**config.mk**
```make
export PLATFORM = asap7
export DESIGN_NAME = mux_tree_pipe
export DESIGN_NICKNAME = d
export VERILOG_FILES = /design/src/rtl/mux_tree_pkg.sv /design/src/rtl/mux_tree_pipe_mux2_stage.sv /design/src/rtl/mux_tree_pipe.sv
export SDC_FILE = /design/constraint.sdc
export NUM_CORES = 1
export LEC_CHECK = 0
export BUFFER_PORTS_ARGS = -buffer_cell BUFx4_ASAP7_75t_R
export CORE_MARGIN = 3
export CORE_UTILIZATION = 30
export CORNER = WC
export CTS_BUF_LIST = BUFx16f_ASAP7_75t_R
export CTS_CLUSTER_DIAMETER = 40
export DETAILED_ROUTE_END_ITERATION = 10
export PLACE_DENSITY = 0.58
export REMOVE_ABC_BUFFERS = 1
export SLEW_MARGIN = 20
export SYNTH_ARGS = -nofsm -noshare
export SYNTH_HDL_FRONTEND = slang
export SYNTH_HIERARCHICAL = 1
export SYNTH_MINIMUM_KEEP_SIZE = 0
export SYNTH_SLANG_ARGS = --single-unit
```
**constraint.sdc**
```tcl
# times in ps, capacitances in fF
create_clock -name clk -period 490 [get_ports clk]
set_input_delay 73.5 -clock clk [delete_from_list [all_inputs] [get_ports clk]]
set_output_delay 73.5 -clock clk [all_outputs]
set_load 2 [all_outputs]
```
**src/rtl/mux_tree_pkg.sv**
```systemverilog
// Shared definitions for the pipelined mux tree: mode encodings and tree sizing.
package mux_tree_pkg;

  localparam logic MODE_DIRECT = 1'b0;
  localparam logic MODE_SCAN   = 1'b1;

  // Number of 2:1 levels needed to reduce n inputs to one.
  function automatic int tree_levels(input int n);
    int levels;
    levels = 0;
    while ((1 << levels) < n) levels++;
    return levels;
  endfunction

endpackage

```
**src/rtl/mux_tree_pipe_mux2_stage.sv**
```systemverilog
// One level of the selector tree: N_PAIRS 2:1 muxes steered by select bit LEVEL,
// optionally followed by a register stage carrying data, the full select and valid.
module mux2_stage #(
  parameter int WIDTH   = 1,
  parameter int N_PAIRS = 1,
  parameter int SEL_W   = 1,
  parameter int LEVEL   = 0,
  parameter int REG     = 1
) (
  input  logic                       clk,
  input  logic                       rst_n,
  input  logic [2*N_PAIRS*WIDTH-1:0] data_in,
  input  logic [SEL_W-1:0]           sel_in,
  input  logic                       valid_in,
  output logic [N_PAIRS*WIDTH-1:0]   data_out,
  output logic [SEL_W-1:0]           sel_out,
  output logic                       valid_out
);

  logic [N_PAIRS*WIDTH-1:0] mux_d;

  // Pair j picks element 2j+1 when this level's select bit is set, else 2j.
  always_comb begin
    // NOTE: assign a default before the loop so every bit is driven on every path; no latch is inferred.
    mux_d = '0;
    for (int j = 0; j < N_PAIRS; j++) begin
      mux_d[j*WIDTH +: WIDTH] = sel_in[LEVEL] ? data_in[(2*j+1)*WIDTH +: WIDTH]
                                              : data_in[(2*j)*WIDTH +: WIDTH];
    end
  end

  if (REG != 0) begin : g_reg
    logic [N_PAIRS*WIDTH-1:0] data_q, data_d;
    logic [SEL_W-1:0]         sel_q, sel_d;
    logic                     valid_q, valid_d;

    // Data and select only advance on valid samples; bubbles just clear valid.
    always_comb begin
      data_d  = valid_in ? mux_d : data_q;
      sel_d   = valid_in ? sel_in : sel_q;
      valid_d = valid_in;
    end

    // Stage register with asynchronous clear of everything, data included.
    always_ff @(posedge clk or negedge rst_n) begin
      if (!rst_n) begin
        // NOTE: data registers are reset as well because `out` must read 0 until the first valid sample emerges.
        data_q  <= '0;
        sel_q   <= '0;
        valid_q <= 1'b0;
      end else begin
        // NOTE: non-blocking assignments so every stage samples the previous stage's old value on the same edge.
        data_q  <= data_d;
        sel_q   <= sel_d;
        valid_q <= valid_d;
      end
    end

    assign data_out  = data_q;
    assign sel_out   = sel_q;
    assign valid_out = valid_q;
  end else begin : g_comb
    logic unused_clk_rst;
    assign unused_clk_rst = clk ^ rst_n;

    assign data_out  = mux_d;
    assign sel_out   = sel_in;
    assign valid_out = valid_in;
  end

endmodule

```
**src/rtl/mux_tree_pipe.sv**
```systemverilog
// N_IN:1 selector built from SEL_W levels of 2:1 muxes, with a valid pipeline
// and an auto-scan mode that steps the select across all channels.
module mux_tree_pipe
  import mux_tree_pkg::*;
#(
  parameter int WIDTH = 1,
  parameter int N_IN  = 8,
  parameter int SEL_W = tree_levels(N_IN),
  parameter int PIPE  = 1
) (
  input  logic                  clk,
  input  logic                  rst_n,
  input  logic [N_IN*WIDTH-1:0] in,
  input  logic [SEL_W-1:0]      sel,
  input  logic                  mode,
  input  logic                  in_valid,
  output logic [WIDTH-1:0]      out,
  output logic [SEL_W-1:0]      out_sel,
  output logic                  out_valid
);

  if (N_IN < 2 || (N_IN & (N_IN - 1)) != 0) begin : g_bad_n_in
    $error("mux_tree_pipe: N_IN must be a power of two and at least 2");
  end

  logic [SEL_W-1:0] scan_cnt_q, scan_cnt_d;
  logic [SEL_W-1:0] eff_sel;

  // Scan counter: cleared in direct mode, steps per accepted sample in scan mode.
  // N_IN is a power of two, so natural overflow gives the N_IN-1 -> 0 wrap.
  always_comb begin
    scan_cnt_d = scan_cnt_q;
    if (mode == MODE_DIRECT) scan_cnt_d = '0;
    else if (in_valid)       scan_cnt_d = scan_cnt_q + SEL_W'(1);
    eff_sel = (mode == MODE_SCAN) ? scan_cnt_q : sel;
  end

  // Scan counter register.
  always_ff @(posedge clk or negedge rst_n) begin
    if (!rst_n) scan_cnt_q <= '0;
    else        scan_cnt_q <= scan_cnt_d;
  end

  // Level k halves the candidate set using select bit k (LSB first, so out = in[eff_sel]).
  // Without PIPE only the last level is registered, giving a single output register.
  for (genvar k = 0; k < SEL_W; k++) begin : g_lvl
    localparam int N_PAIRS   = N_IN >> (k + 1);
    localparam int STAGE_REG = (PIPE != 0 || k == SEL_W - 1) ? 1 : 0;

    logic [2*N_PAIRS*WIDTH-1:0] d_in;
    logic [SEL_W-1:0]           s_in;
    logic                       v_in;
    logic [N_PAIRS*WIDTH-1:0]   d_out;
    logic [SEL_W-1:0]           s_out;
    logic                       v_out;

    if (k == 0) begin : g_first
      assign d_in = in;
      assign s_in = eff_sel;
      assign v_in = in_valid;
    end else begin : g_next
      assign d_in = g_lvl[k-1].d_out;
      assign s_in = g_lvl[k-1].s_out;
      assign v_in = g_lvl[k-1].v_out;
    end

    mux2_stage #(
      .WIDTH  (WIDTH),
      .N_PAIRS(N_PAIRS),
      .SEL_W  (SEL_W),
      .LEVEL  (k),
      .REG    (STAGE_REG)
    ) u_stage (
      .clk      (clk),
      .rst_n    (rst_n),
      .data_in  (d_in),
      .sel_in   (s_in),
      .valid_in (v_in),
      .data_out (d_out),
      .sel_out  (s_out),
      .valid_out(v_out)
    );
  end

  assign out       = g_lvl[SEL_W-1].d_out;
  assign out_sel   = g_lvl[SEL_W-1].s_out;
  assign out_valid = g_lvl[SEL_W-1].v_out;

endmodule

```
=== After elaboration in Yosys (flattened, before gate mapping) ===
Cells that the tools add are included.

* Bits in registers: 22
* Logic and storage cells: 22

* $add $sub $neg: 1
* Equality and inequality tests: 1
* Muxes and demuxes: 10

{| class="wikitable"
|+ Operator list
! cell !! number
|-
| 3-bit two-way mux || 3
|-
| 1-bit two-way mux || 7
|-
| 3-bit by 1-bit adder with 3-bit output, second input constant || 1
|-
| 2-bit by 1-bit != test with 1-bit output, second input constant || 1
|}

=== Depth between registers and ports, before layout ===
Gate-level depths: netlist (run 1).

* Depth in word-level cells: 3
* Gate-level depth with buffers: 7

=== Hierarchy ===
Netlist (run 1), hierarchy kept.

{| class="wikitable"
|+ Modules (own cells, without submodules)
! module !! seq. area each (µm²) !! area an instance (µm²) !! instances !! cells an instance
|-
| mux2_stage (g_lvl[0].u_stage) || 3.033 || 5.613 || 1 || 41
|-
| mux2_stage (g_lvl[1].u_stage) || 2.274 || 3.878 || 1 || 28
|-
| mux2_stage (g_lvl[2].u_stage) || 1.895 || 3.106 || 1 || 22
|-
| mux_tree_pipe || 1.137 || 2.654 || 1 || 21
|}

=== Least setup slack after synthesis (run 1) ===
OpenSTA, ideal clock, no wires.

* Kind: reg-to-reg
* Start: reg scan_cnt_q[0]
* End: reg g_lvl[0].u_stage.g_reg.data_q[2]
* Cell stages (with the launch flop): 8
* Setup time: 37.1 ps
* Required time: 452.9 ps
* Buffers on the path: 1
* Setup slack: 159.0 ps
* Data arrival time: 293.8 ps
* Cell sequence: DFFASRHQNx1 INVx2 AND2x2 AO21x1 BUFx6f NAND2x1 OA211x2 AOI21x1

* Word-level cells in the longest chain between the ends: 2

{| class="wikitable"
|+ Ends and longest elaborated chain
! item !! line !! source
|-
| start: declaration || mux_tree_pipe.sv:26 || <nowiki>logic [SEL_W-1:0] scan_cnt_q, scan_cnt_d;</nowiki>
|-
| start signal: assignment || mux_tree_pipe.sv:41 || <nowiki>else scan_cnt_q <= scan_cnt_d;</nowiki>
|-
| 3-bit two-way mux || mux_tree_pipe.sv:35 || <nowiki>eff_sel = (mode == MODE_SCAN) ? scan_cnt_q : sel;</nowiki>
|-
| net eff_sel[0] || mux_tree_pipe.sv:27 || <nowiki>logic [SEL_W-1:0] eff_sel;</nowiki>
|-
| 1-bit two-way mux || mux_tree_pipe_mux2_stage.sv:27 || <nowiki>mux_d[j*WIDTH +: WIDTH] = sel_in[LEVEL] ? data_in[(2*j+1)*WIDTH +: WIDTH]</nowiki>
|-
| end signal: assignment || mux_tree_pipe_mux2_stage.sv:53 || <nowiki>data_q <= data_d;</nowiki>
|-
| end: declaration || mux_tree_pipe_mux2_stage.sv:33 || <nowiki>logic [N_PAIRS*WIDTH-1:0] data_q, data_d;</nowiki>
|}

The timed path passes the listed nets, and every way through them passes these cells.
A chain may end at the register's enable or synchronous reset.

=== Final worst setup path (run 1) ===
Ends and elaborated chain as after synthesis.

==> results of run 1 <==
## worst reg2reg max path, stage delays in order (launching register included)
cell	delay (ps)
DFFASRHQNx1	107
INVx2	24
AND2x2	31
AO21x1	61
NAND2x1	23
OA211x2	59
AOI21x1	20
## metrics by stage
step           cells  hold slack (ps)
4_1_cts          202             37.3
2_1_floorplan    129             45.3
3_5_place_dp     198             82.1
3_3_place_gp     198             79.8
6_report         202             37.0
5_1_grt          202             35.1
## power by group through the flow
stage	logic, uW	registers (uW)	clock network, uW
final	20.8	41.0	48.6
after CTS	21.1	41.1	49.5
after global placement	20.9	41.4	0
after floorplan	14.2	41.2	0
after detailed placement	21.1	41.6	0
after global routing	22.4	41.3	50.9
## final cells by class
cell class                 count  share of cell area
sequential                    22               0.411
clock buffer                   3              0.0474
tie                           22              0.0474
inverter                      33              0.0732
clock inverter                 1             0.00287
timing repair buffer          19              0.0955
multi-input combinational     52               0.251
tap                           50              0.0718
## state kept, by name, summed over array words and instances (netlist names)
signal,flops
g_lvl.u_stage/data_out,7
g_lvl.u_stage/sel_out,9
g_lvl.u_stage/valid_out,3
scan_cnt_q,3
## how the worst min path moves through the flow
stage                                                           to  cells after the start
after floorplan           g_lvl[0].u_stage/data_out[0]$_DFFE_PN0P_                      0
after global placement        g_lvl[2].u_stage/valid_out$_DFF_PN0_                      1
after detailed placement      g_lvl[2].u_stage/valid_out$_DFF_PN0_                      1
after CTS                  g_lvl[2].u_stage/sel_out[1]$_DFFE_PN0P_                      1
after global routing       g_lvl[1].u_stage/sel_out[1]$_DFFE_PN0P_                      1
final                      g_lvl[2].u_stage/sel_out[1]$_DFFE_PN0P_                      1
## layout by cell type (no fill, tap or decap)
master / instances
AND2x2: 11
AND3x2: 1
AND5x1: 1
AO21x1: 12
AO21x2: 1
AOI21x1: 7
BUFx16f: 3
BUFx4: 19
DFFASRHQNx1: 22
INVx1: 30
INVx2: 4
NAND2x1: 8
NOR2x1: 1
OA211x2: 7
OA21x2: 1
OR3x1: 1
TIEHIx1: 22
XNOR2x2: 1
## metal layers
layer	global-route usage	up-vias	part of all wire
M4	0.0234	4	0.21
M6	0	0	0
M1	-	395	-
M3	0.0293	42	0.37
M7	0	-	0
M2	0.0366	509	0.38
M5	0.00686	0	0.032
## cell families (layout without fill, tap and decap cells)
kind of cell	after synthesis	after routing	synth area share
buffers and inverters	34	56	0.107
AO/OA/AOI/OAI	28	28	0.189
AND/OR/NAND/NOR	23	23	0.135
flip-flops	22	22	0.547
other	4	22	0.0115
XOR/XNOR	1	1	0.0105
==> run_results.csv, run 1 <==
group,metric,value,unit
pwr,power_leakage,0.186,uW
critical_path,crit_path_start_kind,"flop",
synth,yosysTopAreaCell,"DFFASRHQNx1",
synth,ys_ff_latch,22,
synth,syn_area_per_cell,0.136,um^2
critical_path,worstSetupEndpointType,"flop",
pwr,p_int,82.6,uW
critical_path,worst-path-buf-inv,1,
global_routing,grt_start_max_net_pins,23,
placed_design,place_congestion,0.495,
timing,max_freq,2.81,GHz
floorplanning,fp.dieH,13.1,um
critical_path,path_cells,"INVx2, AND2x2, AO21x1, NAND2x1, OA211x2, AOI21x1",
route,via_per_inst,4.70,
pwr,peakVddDrop,0.00156,V
critical_path,critPathRequiredTime,509,ps
cts,cts_resized,0,
timing,finalSetupViolCount,0,
cts,cts.path.max_buffers,2,
timing,skew,1.96,ps
critical_path,crit_fanout,9,
critical_path,r2r-start,"scan_cnt_q[0]$_DFFE_PN0P_",
cts,postCtsSetupRepairBufs,0,
timing,slew_violations,0,
cells_and_area,drive_gt1_frac,0.316,
timing,max-slew-margin-rel,0.674,
synth,ys_warn_count,35,
placed_design,hpwlAfterDp,213,um
critical_path,regToRegSetupSlack,134,ps
floorplanning,core_area,47.7,um^2
status,status,"finished clean",
synth,synth-async-reset-ratio,1.00,
critical_path,worstPathArrival,375,ps
pwr,p_switching,27.6,uW
cts,hold_buffers,0,
cells_and_area,fin_util,0.425,
synth,synth.distinct_cells,17,
placed_design,place_area,19.3,um^2
cts,htreeDepth,1,
pwr,power_frac_clock,0.440,
synth,synth_top_area_share,0.547,
global_routing,gr-usage-all-layers,0.0192,
synth,yosysSeqAreaShare,0.547,
placed_design,dp_slack,131,ps
floorplanning,start_util,0.319,
timing,min_period_over_period,0.726,
route,post_drt_wl_per_cell,1.25,um
cells_and_area,multi_input_area,5.10,um^2
floorplanning,rows,25,
cts,insertion_delay,50,ps
route,wl_m2,95,um
pwr,p_comb_frac,0.189,
route,vias,950,
global_routing,grt_pass1_wl,426,um
cells_and_area,area_growth,33.2,%
cells_and_area,design_area,20.3,um^2
synth,yosysMostFrequentCell,"INVx1",
critical_path,max_stage_delay,107,ps
cells_and_area,diodes,0,
critical_path,crit_family,"compound AO/OA/AOI/OAI gates",
route,drc,0,
global_routing,overflow,0,
critical_path,crit_end,"g_lvl[0].u_stage/data_out[2]$_DFFE_PN0P_",
synth,synth_ff_type,"DFFASRHQNx1",
critical_path,cp_slowest_cell,"DFFASRHQNx1",
timing,fin_crit,356,ps
synth,synthTopCellsByArea,"DFFASRHQNx1, INVx1, AO21x1",
pwr,pwr-share-seq,0.371,
cells_and_area,nets,168,
timing,finalHoldViolCount,0,
critical_path,crit_type,"flop to flop",
cells_and_area,fill_cells,265,
route,dr_wl_m4,54,um
timing,rsz0062_at_grt,"false",
synth,synthCells,112,
cts,cts_buffers,3,
floorplanning,die_area,172,um^2
timing,tightest_slew,104,ps
route,final_antenna_net_count,0,
timing,finalSetupTns,0,ps
critical_path,worstRegToRegCells,6,
synth,syn_area,15.3,um^2
placed_design,portBuffers,19,
critical_path,crit_cells,6,
cts,cts_sinks,22,
critical_path,startpoint,"scan_cnt_q[0]$_DFFE_PN0P_",
route,routed_wl,253,um
cts,cts_tree,"built",
timing,fin_ws,134,ps
global_routing,first_global_vias,902,
run,cap_violations,0,
synth,synthTopCellsByCount,"INVx1, DFFASRHQNx1, AO21x1, AND2x2, NAND2x1",
pwr,power,110,uW
route,drtIter0Drc,38,
cts,cts-root-buf,"BUFx16f",
route,drt-pass1-iter-count,2,
pwr,p_per_area,5430,mW/mm^2
cts,path_clk_slew,15,ps
hold_path,min_path_type,"input pin to async pin",
cells_and_area,seqCellArea,8.34,um^2
pwr,switching_share,0.250,
floorplanning,io_pins,20,
floorplanning,fp.dieW,13.1,um
route,wl_m3,94,um
critical_path,worstReg2RegEnd,"g_lvl[0].u_stage/data_out[2]$_DFFE_PN0P_",
Power figures use the tool's default switching activity.
==> run 2: changes to the inputs <==
PLACE_DENSITY = 0.59   (was 0.58)
clock period = 320 ps   (was 490 ps; I/O delays follow)
==> run 2 against run 1 <==
Via count rose by 0.63%; register-to-register slack got worse by 130 ps; clock power rose by 49%; maximum frequency rose by 14%; design area rose by 2.0%; critical path depth did not move; setup slack got worse by 130 ps; sequential power rose by 53%; non-clock buffer count rose by 5; flip-flop and latch count did not move.
==> run_results.csv, run 2 (same netlist as run 1, synthesis figures left out) <==
group,metric,value,unit
status,status,"finished clean",
placed_design,dp_slack,-23.1,ps
route,final_antenna_net_count,0,
critical_path,crit_family,"compound AO/OA/AOI/OAI gates",
pwr,p_per_area,8140,mW/mm^2
hold_path,min_path_type,"input pin to async pin",
cts,cts_sinks,22,
timing,finalHoldViolCount,0,
global_routing,grt_start_max_net_pins,23,
global_routing,overflow,0,
global_routing,gr-usage-all-layers,0.0193,
critical_path,worstPathArrival,330,ps
critical_path,worstSetupEndpointType,"flop",
cts,cts.path.max_buffers,2,
route,vias,956,
cells_and_area,mostFrequentLayoutCells,"INVx1, DFFASRHQNx1, TIEHIx1",
timing,max-slew-margin-rel,0.742,
cts,hold_buffers,0,
critical_path,path_cells,"INVx2, AND2x2, AO21x2, NAND2x1, OA211x2, AOI21x1",
floorplanning,start_util,0.319,
route,drc,0,
floorplanning,fp.dieW,13.1,um
route,post_drt_wl_per_cell,1.30,um
timing,min_period_over_period,0.973,
cells_and_area,mostFrequentLayoutCell,"INVx1",
run,cap_violations,0,
cts,insertion_delay,49,ps
timing,fin_crit,311,ps
route,drtIter0Drc,49,
cts,cts_tree,"built",
floorplanning,die_area,172,um^2
cts,cts-root-buf,"BUFx16f",
timing,max_freq,3.21,GHz
timing,fin_ws,8.52,ps
placed_design,place_area,19.6,um^2
critical_path,max_stage_delay,97,ps
timing,finalSetupTns,0,ps
timing,skew,1.63,ps
timing,whs,11.6,ps
cts,cts_buffers,3,
critical_path,cp_slowest_cell,"DFFASRHQNx1",
critical_path,critPathRequiredTime,338,ps
route,drt-pass1-iter-count,2,
cts,path_clk_slew,14,ps
cells_and_area,area_growth,35.8,%
timing,tightest_slew,82.5,ps
pwr,power,169,uW
timing,slew_violations,0,
placed_design,portBuffers,19,
route,wl_m3,116,um
critical_path,crit_fanout,5,
cells_and_area,diodes,0,
cells_and_area,fill_cells,241,
route,routed_wl,270,um
timing,rsz0062_at_grt,"false",
timing,finalSetupViolCount,0,
critical_path,crit_path_start_kind,"flop",
critical_path,worst-path-buf-inv,1,
cells_and_area,drive_gt1_frac,0.338,
global_routing,grt_pass1_wl,429,um
global_routing,first_global_vias,888,
pwr,power_leakage,0.192,uW
floorplanning,io_pins,20,
critical_path,crit_type,"flop to flop",
floorplanning,rows,25,
placed_design,place_congestion,0.496,
floorplanning,fp.dieH,13.1,um
route,wl_m2,95,um
route,via_per_inst,4.62,
pwr,peakVddDrop,0.00259,V
cts,htreeDepth,1,
floorplanning,core_area,47.7,um^2
placed_design,hpwlAfterDp,224,um
route,dr_wl_m4,56,um
cells_and_area,nets,174,
cells_and_area,design_area,20.7,um^2
cells_and_area,largest_register_ff_count,9,
[run 2: cell types whose count changed in the layout (fill, tap and decap cells not counted)]
cell,before,now
BUFx2,0,5
AO21x2,1,2
INVx2,4,3
[run 2: repair_timing]
item,CTS,global route
setup buffers,0,1
endpoints found under the setup margin,4,4
cloned,0,1
gates resized for setup,1,0
[run 2: where the power goes]
group	switching, uW	internal (uW)
Sequential	3.71	58.8
Clock	21.6	50.7
Combinational	16.1	17.5
Total	41.4	127
[run 2: area by class of cell]
cell class                 instances  area [um^2]  area share
sequential                        22         8.34       0.403
timing repair buffer              24         2.30       0.111
clock buffer                       3        0.962      0.0464
tie                               22        0.962      0.0464
multi-input combinational         53         5.21       0.251
inverter                          33         1.49      0.0718
tap                               50         1.46      0.0704
[run 2: path summary, 6_finish.rpt]
kind / from / endpoint / slack [ps] / depth (start not counted)
min reg2reg: g_lvl[1].u_stage/valid_out$_DFF_PN0_ / g_lvl[2].u_stage/valid_out$_DFF_PN0_ / 81 / 1
max: scan_cnt_q[0]$_DFFE_PN0P_ / g_lvl[0].u_stage/data_out[0]$_DFFE_PN0P_ / 9 / 6
max in group asynchronous: rst_n / g_lvl[1].u_stage/valid_out$_DFF_PN0_ / 285 / 1
min in group clk: in_valid / g_lvl[0].u_stage/valid_out$_DFF_PN0_ / 27 / 1
min: rst_n / g_lvl[2].u_stage/data_out$_DFFE_PN0P_ / 12 / 1
max reg2reg: scan_cnt_q[0]$_DFFE_PN0P_ / g_lvl[0].u_stage/data_out[0]$_DFFE_PN0P_ / 9 / 6
[run 2: worst reg2reg max path: cells and delay by family, from the launching register on]
| family | cells | stage delay, ps |
|---|---|---|
| AO/OA/AOI/OAI | 3 | 115 |
| buffers and inverters | 1 | 19 |
| flip-flops | 1 | 97 |
| AND/OR/NAND/NOR | 2 | 49 |
[run 2: per-layer routing]
layer / up-vias / GRT usage / part of all wire
M7: - / 0 / 0
M6: 0 / 0 / 0
M5: 0 / 0.00343 / 0.0074
M4: 4 / 0.0254 / 0.21
M3: 43 / 0.0321 / 0.43
M2: 501 / 0.0352 / 0.35
M1: 408 / - / -
[run 2: through the flow]
step	instances	util
finish	207	0.434
global route	207	0.434
CTS	205	0.431
detailed placement	202	0.410
global placement	202	0.410
floorplan	129	-
==> run 3: changes to the inputs <==
PLACE_DENSITY = 0.58   (was 0.59)
clock period = 350 ps   (was 320 ps; I/O delays follow)
==> run 3 against run 2 <==
Total power fell by 8.0%; register-to-register slack better by 20 ps; combinational power fell by 12%; non-clock buffer count shrank 4; critical path type unchanged.
==> run_results.csv, run 3 (same netlist as run 1, synthesis figures left out) <==
group,metric,value,unit
timing,max_freq,3.11,GHz
timing,finalSetupTns,0,ps
cells_and_area,seqCellArea,8.34,um^2
cells_and_area,area_growth,33.7,%
timing,whs,16.9,ps
cells_and_area,largest_register_ff_count,9,
route,dr_wl_m4,50,um
cts,insertion_delay,50,ps
critical_path,worstSetupEndpointType,"flop",
timing,max-slew-margin-rel,0.753,
placed_design,portBuffers,19,
critical_path,crit_fanout,9,
timing,slew_violations,0,
floorplanning,start_util,0.319,
route,via_per_inst,4.59,
cts,path_clk_slew,15,ps
critical_path,crit_type,"flop to flop",
global_routing,first_global_vias,915,
timing,finalSetupViolCount,0,
timing,tightest_slew,78.9,ps
route,wl_m3,100,um
timing,fin_crit,321,ps
route,drc,0,
route,post_drt_wl_per_cell,1.25,um
cells_and_area,mostFrequentLayoutCell,"INVx1",
floorplanning,die_area,172,um^2
global_routing,gr-usage-all-layers,0.0194,
cells_and_area,fill_cells,265,
floorplanning,io_pins,20,
global_routing,grt_pass1_wl,437,um
route,routed_wl,254,um
pwr,p_per_area,7600,mW/mm^2
timing,skew,1.94,ps
cells_and_area,mostFrequentLayoutCells,"INVx1, DFFASRHQNx1, TIEHIx1",
critical_path,startpoint,"scan_cnt_q[0]$_DFFE_PN0P_",
cts,hold_buffers,0,
global_routing,overflow,0,
pwr,peakVddDrop,0.00293,V
cts,htreeDepth,1,
cts,postCtsSetupRepairBufs,0,
route,wl_m2,99,um
cells_and_area,diodes,0,
route,final_antenna_net_count,0,
critical_path,crit_path_start_kind,"flop",
run,cap_violations,0,
placed_design,hpwlAfterDp,211,um
floorplanning,fp.dieW,13.1,um
timing,finalHoldViolCount,0,
cells_and_area,nets,169,
cts,cts_sinks,22,
timing,rsz0062_at_grt,"false",
floorplanning,rows,25,
cts,cts_buffers,3,
floorplanning,core_area,47.7,um^2
cts,cts.path.max_buffers,2,
cells_and_area,drive_gt1_frac,0.327,
cells_and_area,finalNonFillerCells,203,
route,drt-pass1-iter-count,2,
pwr,power_leakage,0.187,uW
route,vias,932,
critical_path,critPathRequiredTime,369,ps
cells_and_area,multi_input_area,5.12,um^2
placed_design,place_congestion,0.495,
floorplanning,fp.dieH,13.1,um
hold_path,min_path_type,"input pin to async pin",
placed_design,dp.cells,199,
cts,cts-root-buf,"BUFx16f",
global_routing,grt_start_max_net_pins,23,
timing,min_period_over_period,0.917,
critical_path,r2r-start,"scan_cnt_q[0]$_DFFE_PN0P_",
route,drtIter0Drc,43,
critical_path,worstPathArrival,340,ps
status,status,"finished clean",
cts,cts_tree,"built",
[run 3: metrics by stage]
step / instance area (um^2) / utilization / worst slack, ps / power, uW
6_report: 20.4 / 0.427 / 28.9 / 155
3_5_place_dp: 19.4 / 0.405 / 4.66 / 87.9
3_3_place_gp: 19.4 / 0.405 / 10.2 / 87.5
5_1_grt: 20.4 / 0.427 / 21.0 / 161
2_1_floorplan: 15.9 / - / 6.46 / 77.5
4_1_cts: 20.4 / 0.427 / 4.86 / 156
[run 3: power by group]
part	switching (uW)	internal [uW]	total, uW	leakage (uW)
Combinational	14.3	15.2	29.6	0.114
Sequential	3.40	53.8	57.2	0.0513
Clock	21.4	46.9	68.3	0.0219
[run 3: path summary, 6_finish.rpt]
check,to,slack (ps),depth (start not counted)
setup reg to reg,g_lvl[0].u_stage/data_out[3]$_DFFE_PN0P_,29,6
setup / recovery,g_lvl[0].u_stage/data_out[3]$_DFFE_PN0P_,29,6
hold / removal,g_lvl[1].u_stage/sel_out[1]$_DFFE_PN0P_,17,1
hold reg to reg,g_lvl[2].u_stage/valid_out$_DFF_PN0_,81,1
min in group clk,g_lvl[0].u_stage/valid_out$_DFF_PN0_,30,1
max in group asynchronous,g_lvl[0].u_stage/data_out[1]$_DFFE_PN0P_,313,1
[run 3: area by class of cell]
class                   count  area share
tie cells                  22      0.0472
well taps                  50      0.0715
multi-input cells          52       0.251
clock buffers               3      0.0472
flip-flops and latches     22       0.409
inverters                  33      0.0729
clock inverters             1     0.00286
repair buffers             20      0.0986
[run 3: repair_timing]
item / 4_1_cts / 5_1_grt
setup endpoints to repair: 0 / 4
gates resized for setup: 0 / 1
hold endpoints to repair: 0 / 0
[run 3: layer usage]
metal	track usage	share of wire	vias up
M7	0	0	-
M5	0.00389	0.016	0
M2	0.0364	0.39	505
M1	-	-	397
M6	0	0	0
M3	0.0313	0.39	26
M4	0.0250	0.20	4
[run 3: worst max-delay path, cell delays in order (launching register included)]
cell,delay [ps]
DFFASRHQNx1,97
INVx2,22
AND2x2,30
AO21x2,42
NAND2x1,19
OA211x2,57
AOI21x1,20
